===== src/rtl/fifo_thresh.sv =====
// ============================================================================
// Module   : fifo_thresh
// Purpose  : 8 x 12-bit buffer FIFO with programmable almost-full/almost-empty
// Revision : 1.0  initial release
// ============================================================================
`default_nettype none

module fifo_thresh #(
    parameter int WORD_SIZE = 12,
    parameter int MEM_SIZE  = 8,
    parameter int PTR       = 3
) (
    input  logic                 clk,
    input  logic                 reset,
    input  logic                 wr_enable,
    input  logic [WORD_SIZE-1:0] data_in,
    input  logic                 rd_enable,
    input  logic [PTR-1:0]       full_threshold,
    input  logic [PTR-1:0]       empty_threshold,
    output logic [WORD_SIZE-1:0] data_out,
    output logic                 valid,
    output logic                 empty,
    output logic                 full,
    output logic                 almost_empty,
    output logic                 almost_full,
    output logic                 error,
    output logic [PTR:0]         count
);

    localparam logic [PTR:0]   FULL_COUNT = (PTR+1)'(MEM_SIZE);
    localparam logic [PTR:0]   CNT_ONE    = (PTR+1)'(1);
    localparam logic [PTR-1:0] PTR_ONE    = PTR'(1);

    logic [WORD_SIZE-1:0] mem [0:MEM_SIZE-1];
    logic [PTR-1:0]       wr_ptr;
    logic [PTR-1:0]       rd_ptr;
    logic                 wr_accept;
    logic                 rd_accept;
    logic                 overflow;
    logic                 underflow;

    // Flags come straight from the occupancy so threshold changes act at once.
    always_comb begin
        empty        = (count == '0);
        full         = (count == FULL_COUNT);
        almost_empty = (count <= {1'b0, empty_threshold});
        almost_full  = (count >= {1'b0, full_threshold});
    end

    always_comb begin
        wr_accept = wr_enable && !full;
        rd_accept = rd_enable && !empty;
        overflow  = wr_enable && full;
        underflow = rd_enable && empty;
    end

    // Storage is deliberately left out of reset; stale words are never readable
    // because the pointers and count are cleared.
    always_ff @(posedge clk) begin
        if (wr_accept) begin
            mem[wr_ptr] <= data_in;
        end
    end

    always_ff @(posedge clk or negedge reset) begin
        if (!reset) begin
            wr_ptr   <= '0;
            rd_ptr   <= '0;
            count    <= '0;
            data_out <= '0;
            valid    <= 1'b0;
            error    <= 1'b0;
        end else begin
            error <= overflow || underflow;
            valid <= rd_accept;
            if (wr_accept) begin
                wr_ptr <= wr_ptr + PTR_ONE;
            end
            if (rd_accept) begin
                data_out <= mem[rd_ptr];
                rd_ptr   <= rd_ptr + PTR_ONE;
            end
            if (wr_accept && !rd_accept) begin
                count <= count + CNT_ONE;
            end else if (rd_accept && !wr_accept) begin
                count <= count - CNT_ONE;
            end
        end
    end

endmodule

`default_nettype wire


===== config.mk =====
export PLATFORM = ihp-sg13g2
export DESIGN_NAME = fifo_thresh
export DESIGN_NICKNAME = d
export VERILOG_FILES = /design/src/rtl/fifo_thresh.sv
export SDC_FILE = /design/constraint.sdc
export NUM_CORES = 1
export LEC_CHECK = 0
export BUFFER_PORTS_ARGS = -buffer_cell sg13g2_buf_1
export CAP_MARGIN = 20
export CORE_MARGIN = 22
export CORE_UTILIZATION = 45
export DETAILED_ROUTE_END_ITERATION = 8
export HOLD_SLACK_MARGIN = 0.03
export PLACE_DENSITY = 0.7
export SETUP_SLACK_MARGIN = 0.3
export SYNTH_ARGS = -nofsm -noshare
export SYNTH_HDL_FRONTEND = slang
export SYNTH_SLANG_ARGS = --single-unit
export TNS_END_PERCENT = 100

===== constraint.sdc =====
create_clock -name clk -period 1.1 [get_ports clk]
set_clock_uncertainty 0.1 [all_clocks]
set_input_delay 0.055 -clock clk [delete_from_list [all_inputs] [get_ports clk]]
set_output_delay 0.055 -clock clk [all_outputs]
set_load 0.03 [all_outputs]

### Yosys cells after proc, flatten, opt, wreduce, memory -nomap -nowiden

Memory sizes are Yosys's and may differ from the RTL's. A register that Yosys moved wholly into a read port is not among the register bits.
Cells that the tools add are included.

| word-level totals | value |
|---|---|
| bits of input ports | 22 |
| memories | 1 |
| word-level logic and storage cells | 31 |
| register bits | 12 |
| RAM bits | 96 |
| output and inout bits | 22 |

Memories:

| name | depth | width | read ports | clocked after Yosys merged registers in | write ports | RTL line | text |
|---|---|---|---|---|---|---|---|
| mem | 8 | 12 | 1 | 1 | 1 | 34 | `logic [WORD_SIZE-1:0] mem [0:MEM_SIZE-1];` |

| operators by class | value |
|---|---|
| muxes and demuxes | 4 |
| $lt $le $gt $ge | 2 |
| equal/unequal tests | 1 |
| add/sub/neg operators | 4 |
| reduce and logical (&&, ||, !) cells | 14 |

Operator list:

| operator | count |
|---|---|
| $mux 4 | 2 |
| $add 3x1->3 const B | 2 |
| $logic_and 1x1->1 | 6 |
| $logic_not 1->1 | 5 |
| $add 4x1->4 const B | 1 |
| $eq 4x4->1 const B | 1 |
| $ge 4x3->1 | 1 |
| $le 4x3->1 | 1 |
| $logic_not 4->1 | 1 |
| $sub 4x1->4 const B | 1 |
| $mux 1 | 2 |
| $reduce_bool 2->1 | 1 |
| $logic_or 1x1->1 | 1 |

### Logic depth before layout (Yosys ltp)

Gate-level depths: netlist (run 1).

| depth | value |
|---|---|
| word-level depth | 7 |
| mapped depth | 7 |

### Least setup slack after synthesis (run 1)

No wires, ideal clock.

| timing | value |
|---|---|
| path type | register to register |
| start | reg count[1] |
| end | reg rd_ptr[2] |
| setup time | 0.130 ns |
| path slack | -0.489 ns |
| data required time | 0.870 ns |
| cell stages (with the launch flop) | 8 |
| path buffers | 2 |
| data arrival time | 1.358 ns |
| cell sequence | dfrbpq_1 buf_16 nor4_1 nand2b_1 buf_8 inv_2 nand3_1 xnor2_1 |

| on the way | value |
|---|---|
| longest elaborated chain between the ends | 3 |

Ends and longest elaborated chain:

| element | RTL line | text |
|---|---|---|
| from (decl) | 27 | `output logic [PTR:0] count` |
| from (signal assigned) | 84 | `count <= count + CNT_ONE;` |
| from (signal assigned) | 86 | `count <= count - CNT_ONE;` |
| $logic_not 4->1 | 44 | `empty = (count == '0);` |
| via empty | 22 | `output logic empty,` |
| $logic_not 1->1 | 52 | `rd_accept = rd_enable && !empty;` |
| $logic_and 1x1->1 | 52 |  |
| via rd_accept | 38 | `logic rd_accept;` |
| to (signal assigned) | 81 | `rd_ptr <= rd_ptr + PTR_ONE;` |
| to (decl) | 36 | `logic [PTR-1:0] rd_ptr;` |

The timed path passes the listed nets, and every way through them passes these cells.
A chain may end at the register's enable or synchronous reset.

### Final worst setup path (run 1)

| timing | value |
|---|---|
| start | reg count[1] |
| end | out almost_empty |

| on the way | value |
|---|---|
| longest elaborated chain between the ends | 1 |

Ends and longest elaborated chain:

| element | RTL line | text |
|---|---|---|
| $le 4x3->1 | 46 | `almost_empty = (count <= {1'b0, empty_threshold});` |
| to (decl) | 24 | `output logic almost_empty,` |

Every way passes these cells.

==> results.tsv, run 1 <==
stage	metric	value	unit
grt	grt_max_degree	17	
outcome	violations	max-fanout violations, negative setup slack	
timing	worstMarginPinSlew	0.252	ns
logic_synthesis	yosysWarnings	1	
outcome	outcome	finished, violations left	
worst_setup_path	startpoint_type	flop	
logic_synthesis	synth-seq-cells	120	
route	remaining_drc_errors	0	
power	ir_drop	0.0146	V
timing	fmax	0.783	GHz
placement	hpwl	13100	um
floorplan	die_area	0.0387	mm2
logic_synthesis	synthCells	475	
timing	final-hold-violation-count	0	
worst_setup_path	path_class	flop to primary output	
floorplan	pin_count	44	
cts	cts_root_buffer	buf_8	
timing	slew_headroom	90.0	%
floorplan	die_width	197	um
grt	grt-ovfl-total	0	
floorplan	core_area	0.0230	mm2
power	leakagePower	669	nW
cts	path_clk_slew	0.02	ns
route	vias	4301	
finish	nets	762	
logic_synthesis	synthTopCellsByCount	120 x dfrbpq_1, 97 x mux2_1, 67 x o21ai_1	
route	wl	21100	um
route	dr.pass1.iters	4	
logic_synthesis	yosysTopAreaCellShare	56.1	%
finish	stdcell_count	746	
grt	grtUsageTotal	7.02	%
finish	final_area	0.0151	mm2
placement	portBuffers	43	
cts	clockBufferDepth	3	
worst_setup_path	arrival	1.12	ns
timing	drv_fanout	1	
timing	final_max_slew_viol_count	0	
logic_synthesis	yosys.area.top_type	dfrbpq_1	
route	avgRoutedWirePerCell	28.3	um
grt	antenna_found_initial	0	
route	drt-initial-drc-count	250	
power	p_comb_share	33.3	%
placement	placedCellCount	630	
timing	finalSetupViolations	121	
finish	drive_above_1_share	25.3	%
finish	fillers	969	
grt	grt_pass1_vias	4311	
worst_setup_path	cp-end-kind	primary output	
cts	clock_latency	0.37	ns
power	switchingPower	0.00562	W
power	p_int	0.0181	W
power	p_sw_share	23.7	%
grt	grt_pass1_wl	30600	um
worst_setup_path	worstPathRequired	0.94	ns
hold_path	hold_path.class	primary input to flop	
floorplan	taps	0	
cts	cts_tree	done	
timing	period_needed	1.28	ns
finish	syn2layout_area_growth	43.8	%
power	seqPwrFrac	41.3	%
cts	cts_sinks	120	
cts	htreeDepth	5	
logic_synthesis	avgSynthCellArea	22.1	um2
flow_run	cap_violations	0	
floorplan	std_cell_rows	40	
placement	gp_congestion	0.508	
logic_synthesis	yosysSeqAreaShare	56.1	%
timing	finalWorstSetupSlack	-0.178	ns
route	via_per_inst	5.77	
cts	ctsHoldBuffers	16	
cts	cts-buffers-inserted	49	
power	power_density	1570	mW/mm2
timing	fin_crit_sh	116	%
logic_synthesis	yosys-top-cells-area	dfrbpq_1 56%, mux2_1 17%, o21ai_1 5.8%	
route	drtAntennaViolNets	0	
logic_synthesis	syn_area	0.0105	mm2
power	clkPwrFrac	25.4	%
floorplan	start_util	45.6	%
logic_synthesis	synth_cell_types	31	
logic_synthesis	yosys.cell_count.top_type	dfrbpq_1	
finish	diodes	0	
logic_synthesis	synth_ff_type	dfrbpq_1	
floorplan	fp.dieH	197	um
worst_setup_path	critical_path_peak_fanout	3	
placement	placed_area	0.0118	mm2
timing	rsz0062_at_grt	yes	
-- final cells by class --
class | instances | area (um2) | share of cell area, %
timing repair buffer | 168 | 2800 | 18.6
clock buffer | 49 | 1500 | 9.97
multi-input combinational | 295 | 4040 | 26.8
sequential | 120 | 5910 | 39.2
clock inverter | 8 | 43.5 | 0.289
inverter | 10 | 87.1 | 0.577
tie | 96 | 697 | 4.62
-- layer usage --
| layer | track usage [%] | vias to the layer above | wire length [um] |
|---|---|---|---|
| Metal5 | 0 | - | 0 |
| Metal4 | 0 | 0 | 739 |
| Metal2 | 18.4 | 1973 | 11800 |
| Metal3 | 10.6 | 120 | 8580 |
| Metal1 | - | 2208 | - |
-- power groups by stage --
| stage | combinational (W) | sequential (W) | clock, W |
|---|---|---|---|
| after floorplan | 0.00427 | 0.00970 | 0 |
| after global placement | 0.00561 | 0.00968 | 0 |
| after detailed placement | 0.00574 | 0.00975 | 0 |
| after CTS | 0.00712 | 0.00980 | 0.00605 |
| after global routing | 0.00841 | 0.00997 | 0.00628 |
| final | 0.00789 | 0.00981 | 0.00602 |
-- path summary, 6_finish.rpt --
path / startpoint / to / slack (ns) / cells past startpoint
max in group asynchronous: reset / count[3] / 0.36 / 3
worst min-delay path: wr_enable / wr_ptr[1] / 0.0006 / 6
min in group asynchronous: reset / count[2] / 0.33 / 2
worst min register to register: mem[3][2] / mem[3][2] / 0.21 / 1
worst max-delay path: count[1] / almost_empty / -0.18 / 6
worst max register to register: count[2] / rd_ptr[2] / -0.17 / 9
-- timing repair --
item	4_1_cts	5_1_grt
setup buffers	24	19
endpoints found under the hold margin	107	1
pin swaps	10	28
gates resized for setup	122	44
endpoints found under the setup margin	142	142
-- critical path, cell delays in order, from the launching register on --
cell	delay (ns)
dfrbpq_2	0.19
buf_8	0.08
buf_16	0.07
a22oi_1	0.10
a221oi_1	0.08
nor3_2	0.13
buf_8	0.11
-- metrics by stage --
stage	setup slack, ns	hold WS [ns]	util, %	power (W)	setup TNS [ns]
after CTS	-0.159	-0.0309	63.5	0.0230	-8.28
after global routing	-0.275	-0.00191	65.6	0.0247	-23.97
after floorplan	-0.184	0.0520	-	0.0140	-8.34
after detailed placement	-0.0319	0.176	51.4	0.0155	-0.497
final	-0.178	0.000593	65.6	0.0237	-13.79
after global placement	-0.0157	0.170	51.4	0.0153	-0.103
-- placed cells by master, fill, tap and decap left out, drive strengths merged --
cell type    Yosys  final
a21o             2      2
a21oi            6      6
a221oi           2      2
a22oi            3      3
and2             2      2
and3             2      2
buf             49    201
dfrbpq         120    120
dlygate4sd3      0     16
inv             10     18
mux2            97     97
mux4            12     12
nand2           20     20
nand2b          51     51
nand3            5      5
nand3b           1      1
nand4            2      2
nor2             7      7
nor2b            4      4
nor3             3      3
nor4             1      1
o21ai           67     67
or2              2      2
tiehi            1     96
xnor2            6      6
-- registers in the layout, indices dropped and copies added, names as in the netlist --
register,flops
mem,96
data_out,12
count,4
rd_ptr,3
wr_ptr,3
error,1
valid,1
-- kinds of logic (layout without fill, tap and decap cells) --
family          count (synthesis)  count (layout)  share of synthesized area [%]
buf+inv                        59             235                           6.18
compound gates                 80              80                           7.25
simple gates                  100             100                           8.48
flops                         120             120                           56.1
other cells                     1              96                         0.0692
mux                           109             109                           21.1
xor+xnor                        6               6                          0.830
Note: power is estimated with default switching activity, not from simulation.
==> inputs of run 2 (changes only) <==
ABC_AREA = 1   (was not set)
==> results.tsv, run 2 <==
stage	metric	value	unit	change
outcome	outcome	finished, violations left		
outcome	violations	max-fanout violations, negative setup slack		
finish	stdcell_count	946		+27%
logic_synthesis	synthCells	609		+28%
power	switchingPower	0.00641	W	+14%
route	route.metal3.wl	10300	um	+20%
power	seqPwrFrac	40.9	%	-0.4 points
route	dr.pass1.iters	5		+1
logic_synthesis	synth_ff_type	dfrbpq_1		
worst_setup_path	path_class	flop to flop		
placement	gp_congestion	0.469		-7.6%
route	via_per_inst	5.81		+0.82%
logic_synthesis	yosysWarnings	1		unchanged
finish	reg_top3	mem (96), data_out (12), count (4)		
hold_path	holdPathEnd	mem[0][5]		
grt	antenna_found_initial	0		unchanged
logic_synthesis	yosysSeqAreaShare	58.2	%	+2.1 points
grt	grt_pass1_vias	5413		+26%
floorplan	pin_count	44		unchanged
worst_setup_path	arrival	1.45	ns	+0.33 ns
route	metal2Wirelength	13500	um	+15%
timing	tns	-20.82	ns	-7.03 ns
timing	slew_headroom	90.1	%	+0.12 points
power	power_density	1470	mW/mm2	-6.3%
logic_synthesis	yosys.area.top_type	dfrbpq_1		
power	ir_drop	0.0286	V	+96%
floorplan	die_area	0.0376	mm2	-2.8%
finish	nets	962		+26%
route	wl	25600	um	+22%
worst_setup_path	crit_slowest_cell	dfrbpq_2		
logic_synthesis	avgSynthCellArea	16.6	um2	-25%
logic_synthesis	synthTopCellsByCount	125 x o21ai_1, 121 x nand2_1, 120 x dfrbpq_1		
route	drt-initial-drc-count	341		+36%
route	metal4_length	1780	um	+140%
hold_path	holdPathStages	2		-4
finish	largest_register_ffs	96		unchanged
timing	final_max_slew_viol_count	0		unchanged
flow_run	cap_violations	0		unchanged
finish	layout_common_cells	125 x o21ai_1, 102 x buf_8, 100 x dfrbpq_1, 96 x tiehi, 93 x buf_1		
worst_setup_path	critical_path_peak_fanout	5		+2
timing	period_needed	1.34	ns	+0.0589 ns
logic_synthesis	yosys.cell_count.top_type	o21ai_1		
route	drtAntennaViolNets	0		unchanged
finish	regMostFlops	mem		
floorplan	die_width	194	um	-1.4%
worst_setup_path	critPathBufInv	5		+2
cts	cts-buffers-inserted	49		unchanged
power	p_comb_share	33.2	%	about the same
grt	grt_use_metal4	0.702	%	+0.70 points
route	avgRoutedWirePerCell	27.1	um	-4.2%
grt	grt_max_degree	17		unchanged
timing	rsz0062_at_grt	yes		
worst_setup_path	timing.rr.start	count[3]		
finish	drive_above_1_share	27.0	%	+1.6 points
cts	path_clk_slew	0.02	ns	about the same
placement	hpwl	15900	um	+21%
power	p_sw_share	27.4	%	+3.7 points
worst_setup_path	cp-end-kind	flop		
timing	finalSetupViolations	122		+0.83%
placement	placed_area	0.0119	mm2	+0.25%
logic_synthesis	synth_cell_types	25		-19%
cts	htreeDepth	5		unchanged
logic_synthesis	syn_area	0.0101	mm2	-3.6%
route	remaining_drc_errors	0		unchanged
power	p_int	0.0170	W	-6.1%
timing	fmax	0.748	GHz	-4.4%
logic_synthesis	yosys-top-cells-area	dfrbpq_1 58%, o21ai_1 11%, nand2_1 8.7%		
timing	fin_crit_sh	122	%	+5.4 points
power	leakagePower	566	nW	-15%
cts	cts_tree	done		
cts	cts_root_buffer	buf_8		
cts	clockBufferDepth	3		unchanged
worst_setup_path	r2r_slack	-0.24	ns	-0.07 ns
worst_setup_path	worstPathCellList	inv_4 > nor2_2 > a21oi_2 > buf_8 > inv_8 > nor3_2 > nand2_2 > buf_8 > buf_8 > o21ai_1		
worst_setup_path	r2r-end	mem[2][11]		
finish	final_common_cell	o21ai_1		
route	vias	5499		+28%
cts	clock_latency	0.37	ns	about the same
worst_setup_path	path_common_cell	buf_8		
finish	syn2layout_area_growth	57.0	%	
grt	gr-usage-metal2	23.0	%	+4.6 points
finish	fillers	902		-6.9%
finish	multi_input_area	0.00379	mm2	-6.3%
grt	grtUsagemetal3	13.2	%	+2.6 points
floorplan	fp.dieH	194	um	-1.4%
cts	cts_sinks	120		unchanged
worst_setup_path	worst_path_largest_cell_delay	0.20	ns	about the same
grt	grt_pass1_wl	37300	um	+22%
worst_setup_path	crit_family	buffers and inverters		
logic_synthesis	synth-seq-cells	120		unchanged
hold_path	hold_path.class	flop to flop		
finish	regArea	0.00591	mm2	+0.12%
finish	diodes	0		unchanged
finish	final_area	0.0159	mm2	+5.2%
timing	drv_fanout	1		unchanged
placement	portBuffers	43		unchanged
grt	grt-ovfl-total	0		unchanged
floorplan	std_cell_rows	39		-2.5%
floorplan	start_util	45.8	%	+0.19 points
placement	placedCellCount	807		+28%
grt	grtUsageTotal	8.90	%	+1.9 points
logic_synthesis	yosysTopAreaCellShare	58.2	%	+2.1 points
timing	finalWorstSetupSlack	-0.237	ns	-0.0589 ns
timing	worstMarginPinSlew	0.249	ns	-0.00299 ns
worst_setup_path	worstPathRequired	1.21	ns	+0.27 ns
grt	grt.busiest_layer	Metal2		
worst_setup_path	startpoint_type	flop		
timing	final-hold-violation-count	0		unchanged
hold_path	min-delay-start	mem[0][5]		
power	clkPwrFrac	25.9	%	+0.5 points
worst_setup_path	rr_worst_depth	10		+1
floorplan	core_area	0.0221	mm2	-4.0%
floorplan	taps	0		unchanged
[run 2: final cells by class]
type | count | share of cell area, %
repair buffers | 221 | 22.7
tie cells | 96 | 4.39
clock inverters | 8 | 0.274
inverters | 43 | 2.01
flip-flops and latches | 120 | 37.3
multi-input cells | 409 | 23.9
clock buffers | 49 | 9.48
[run 2: power by group through the flow]
stage | combinational (W) | sequential, W | clock (W)
after CTS | 0.00692 | 0.00947 | 0.00607
after floorplan | 0.00337 | 0.00941 | 0
after global routing | 0.00836 | 0.00967 | 0.00632
after detailed placement | 0.00516 | 0.00939 | 0
after global placement | 0.00498 | 0.00934 | 0
final | 0.00777 | 0.00956 | 0.00607
[run 2: per-stage QoR]
step	setup WS (ns)	total power (W)	util [%]	hold WS [ns]
floorplan	-0.0762	0.0128	-	0.0520
global placement	-0.145	0.0143	53.7	0.143
detailed placement	-0.187	0.0145	53.7	0.142
CTS	-0.175	0.0225	69.2	0.126
global route	-0.289	0.0243	71.9	0.169
finish	-0.237	0.0234	71.9	0.186
[run 2: repair_timing]
action / 4_1_cts / 5_1_grt
pin swaps: 23 / 23
hold endpoints to repair: 110 / 0
setup buffers: 46 / 21
hold buffers: 15 / 0
resized for setup: 189 / 57
setup endpoints to repair: 141 / 150
[run 2: metal layers]
metal	up-vias	share of wire [%]
Metal1	2727	-
Metal2	2502	53
Metal3	263	40
Metal4	7	7.0
Metal5	-	0.094
[run 2: worst min-delay path: stages, from the launching register on]
cell	delay, ns
dfrbpq_1	0.17
nand2_1	0.04
o21ai_1	0.04
[run 2: worst max-delay path by stage]
stage / cells past startpoint / start / endpoint / slack (ns)
2_1_floorplan: 7 / count[0] / mem[7][10] / -0.08
3_3_place_gp: 8 / count[3] / mem[7][4] / -0.14
3_5_place_dp: 8 / count[3] / mem[7][4] / -0.19
4_1_cts: 8 / count[1] / almost_empty / -0.18
5_1_grt: 10 / count[3] / mem[6][2] / -0.29
6_report: 10 / count[3] / mem[2][11] / -0.24
[run 2: cells by family (layout without fill, tap and decap cells)]
group | after synthesis | in the layout | share of synthesized area (%)
other | 1 | 96 | 0.0718
AND/OR/NAND/NOR | 240 | 240 | 19.6
AO/OA/AOI/OAI | 161 | 161 | 15.0
flip-flops | 120 | 120 | 58.2
XOR/XNOR | 8 | 8 | 1.15
buffers and inverters | 79 | 321 | 6.03
==> inputs of run 3 (changes only) <==
CORE_MARGIN = not set   (was 22)
SETUP_SLACK_MARGIN = not set   (was 0.3)
==> results.tsv, run 3 (synthesis gave the netlist of run 2 again) <==
stage	metric	value	unit	change
outcome	outcome	finished, violations left		
outcome	violations	max-fanout violations, negative setup slack		
floorplan	die_area	0.0342	mm2	-9.1%
grt	grtUsageTotal	9.28	%	+0.37 points
timing	holdWs	0.0778	ns	-0.109 ns
timing	drv_fanout	1		unchanged
power	switchingPower	0.00619	W	-3.4%
finish	syn2layout_area_growth	50.0	%	
finish	regMostFlops	mem		
worst_setup_path	arrival	1.46	ns	about the same
floorplan	die_width	185	um	-4.6%
power	ir_drop	0.0134	V	-53%
power	power_density	1490	mW/mm2	+1.1%
cts	cts_sinks	120		unchanged
floorplan	std_cell_rows	39		unchanged
cts	clockBufferDepth	3		unchanged
power	seqPwrFrac	41.7	%	+0.8 points
hold_path	hold_path.class	primary input to flop		
finish	reg_top3	mem (96), data_out (12), count (4)		
timing	finalWorstSetupSlack	-0.237	ns	-0.000635 ns
timing	fin_crit_sh	122	%	about the same
timing	slew_headroom	90.5	%	+0.42 points
floorplan	pin_count	44		unchanged
grt	grt-ovfl-total	0		unchanged
grt	grt_pass1_vias	5400		-0.24%
finish	drive_above_1_share	22.9	%	-4.1 points
placement	hpwl	15200	um	-4.1%
cts	cts_tree	done		
route	drt-initial-drc-count	411		+21%
timing	fmax	0.748	GHz	about the same
route	metal2Wirelength	12800	um	-5.1%
route	remaining_drc_errors	0		unchanged
worst_setup_path	cp-end-kind	flop		
floorplan	taps	0		unchanged
power	p_sw_share	27.4	%	about the same
floorplan	fp.dieH	185	um	-4.6%
timing	worstMarginPinSlew	0.239	ns	-0.0104 ns
placement	place_ws	-0.155	ns	+0.0312 ns
power	leakagePower	589	nW	+4.0%
route	dr.pass1.iters	5		unchanged
placement	placed_area	0.0118	mm2	about the same
power	p_int	0.0164	W	-3.4%
route	route.metal3.wl	9570	um	-7.1%
floorplan	core_area	0.0220	mm2	-0.32%
power	clkPwrFrac	26.6	%	+0.7 points
route	drtAntennaViolNets	0		unchanged
flow_run	cap_violations	0		unchanged
finish	layout_common_cells	125 x o21ai_1, 114 x dfrbpq_1, 96 x tiehi, 91 x buf_1, 84 x nand2_1		
finish	final_common_cell	o21ai_1		
route	via_per_inst	5.99		+3.0%
grt	antenna_found_initial	0		unchanged
finish	diodes	0		unchanged
floorplan	start_util	45.9	%	+0.15 points
timing	final_max_slew_viol_count	0		unchanged
timing	rsz0062_at_grt	yes		
timing	finalSetupViolations	118		-3.3%
power	finalPower	0.0226	W	-3.4%
power	p_comb_share	31.7	%	-1.5 points
cts	htreeDepth	5		unchanged
worst_setup_path	critical_path_peak_fanout	8		+3
grt	grt_max_degree	17		unchanged
route	metal4_length	1840	um	+3.3%
route	wl	24200	um	-5.4%
worst_setup_path	path_class	flop to flop		
finish	nets	929		-3.4%
worst_setup_path	worstPathRequired	1.22	ns	about the same
route	avgRoutedWirePerCell	26.5	um	-2.0%
cts	cts_root_buffer	buf_8		
cts	clock_latency	0.36	ns	about the same
cts	cts-buffers-inserted	49		unchanged
timing	final-hold-violation-count	0		unchanged
route	vias	5467		-0.58%
finish	final_area	0.0152	mm2	-4.5%
worst_setup_path	startpoint_type	flop		
cts	path_clk_slew	0.02	ns	about the same
timing	period_needed	1.34	ns	+0.000635 ns
placement	gp_congestion	0.454		-3.3%
grt	grt_pass1_wl	36400	um	-2.5%
placement	portBuffers	43		unchanged
finish	largest_register_ffs	96		unchanged
-- run 3: cell count changes in the layout (fill, tap and decap cells not counted), sizes merged --
| cell | previous run | this run |
|---|---|---|
| buf | 255 | 222 |
-- run 3: worst paths after layout --
kind / slack [ns] / start / depth (start not counted) / endpoint
max: -0.24 / count[1] / 10 / mem[6][7]
min: 0.08 / wr_enable / 7 / wr_ptr[2]
max reg2reg: -0.24 / count[1] / 10 / mem[6][7]
min reg2reg: 0.19 / mem[1][3] / 2 / mem[1][3]
max in group asynchronous: 0.36 / reset / 3 / data_out[10]
min in group asynchronous: 0.27 / reset / 2 / data_out[8]
-- run 3: power by group through the flow --
stage / Sequential, W / Clock [W] / Combinational, W
after floorplan: 0.00940 / 0 / 0.00316
after global placement: 0.00927 / 0 / 0.00508
after detailed placement: 0.00931 / 0 / 0.00525
after CTS: 0.00933 / 0.00605 / 0.00626
after global routing: 0.00955 / 0.00629 / 0.00778
final: 0.00942 / 0.00602 / 0.00716
-- run 3: worst max-delay path, stage by stage (launching register included) --
cell and delay, ns:
dfrbpq_2 0.20, nor2_2 0.06, a21oi_2 0.18, inv_4 0.06, nor3_2 0.11, buf_1 0.11
nand2_2 0.06, buf_8 0.10, buf_16 0.08, nand2_1 0.05, o21ai_1 0.09
-- run 3: final cells by class --
cell class | instances | area (um2)
multi-input cells | 409 | 3790
fillers | 908 | 6850
flip-flops and latches | 120 | 5890
clock inverters | 8 | 43.5
tie cells | 96 | 697
inverters | 43 | 285
repair buffers | 188 | 2950
clock buffers | 49 | 1500
-- run 3: metal layers --
| metal | up-vias | GRT usage (%) | share of wire (%) |
|---|---|---|---|
| Metal1 | 2641 | - | - |
| Metal2 | 2549 | 24.5 | 53 |
| Metal3 | 275 | 13.6 | 39 |
| Metal4 | 2 | 0.290 | 7.6 |
| Metal5 | - | 0 | 0.012 |
-- run 3: timing repair --
action,in CTS,in global routing
setup buffers,31,24
gates resized for setup,100,79
hold buffers,15,0
endpoints found under the setup margin,116,122
endpoints found under the hold margin,102,0
pin swaps,22,34
-- run 3: per-stage QoR --
stage                     util (%)  std cells  setup TNS, ns
after global placement        53.8        801          -5.57
after detailed placement      53.8        801          -8.90
final                         68.9        913         -16.41
after CTS                     66.1        904         -10.58
after floorplan                  -        704          -2.94
after global routing          68.9        913         -23.83
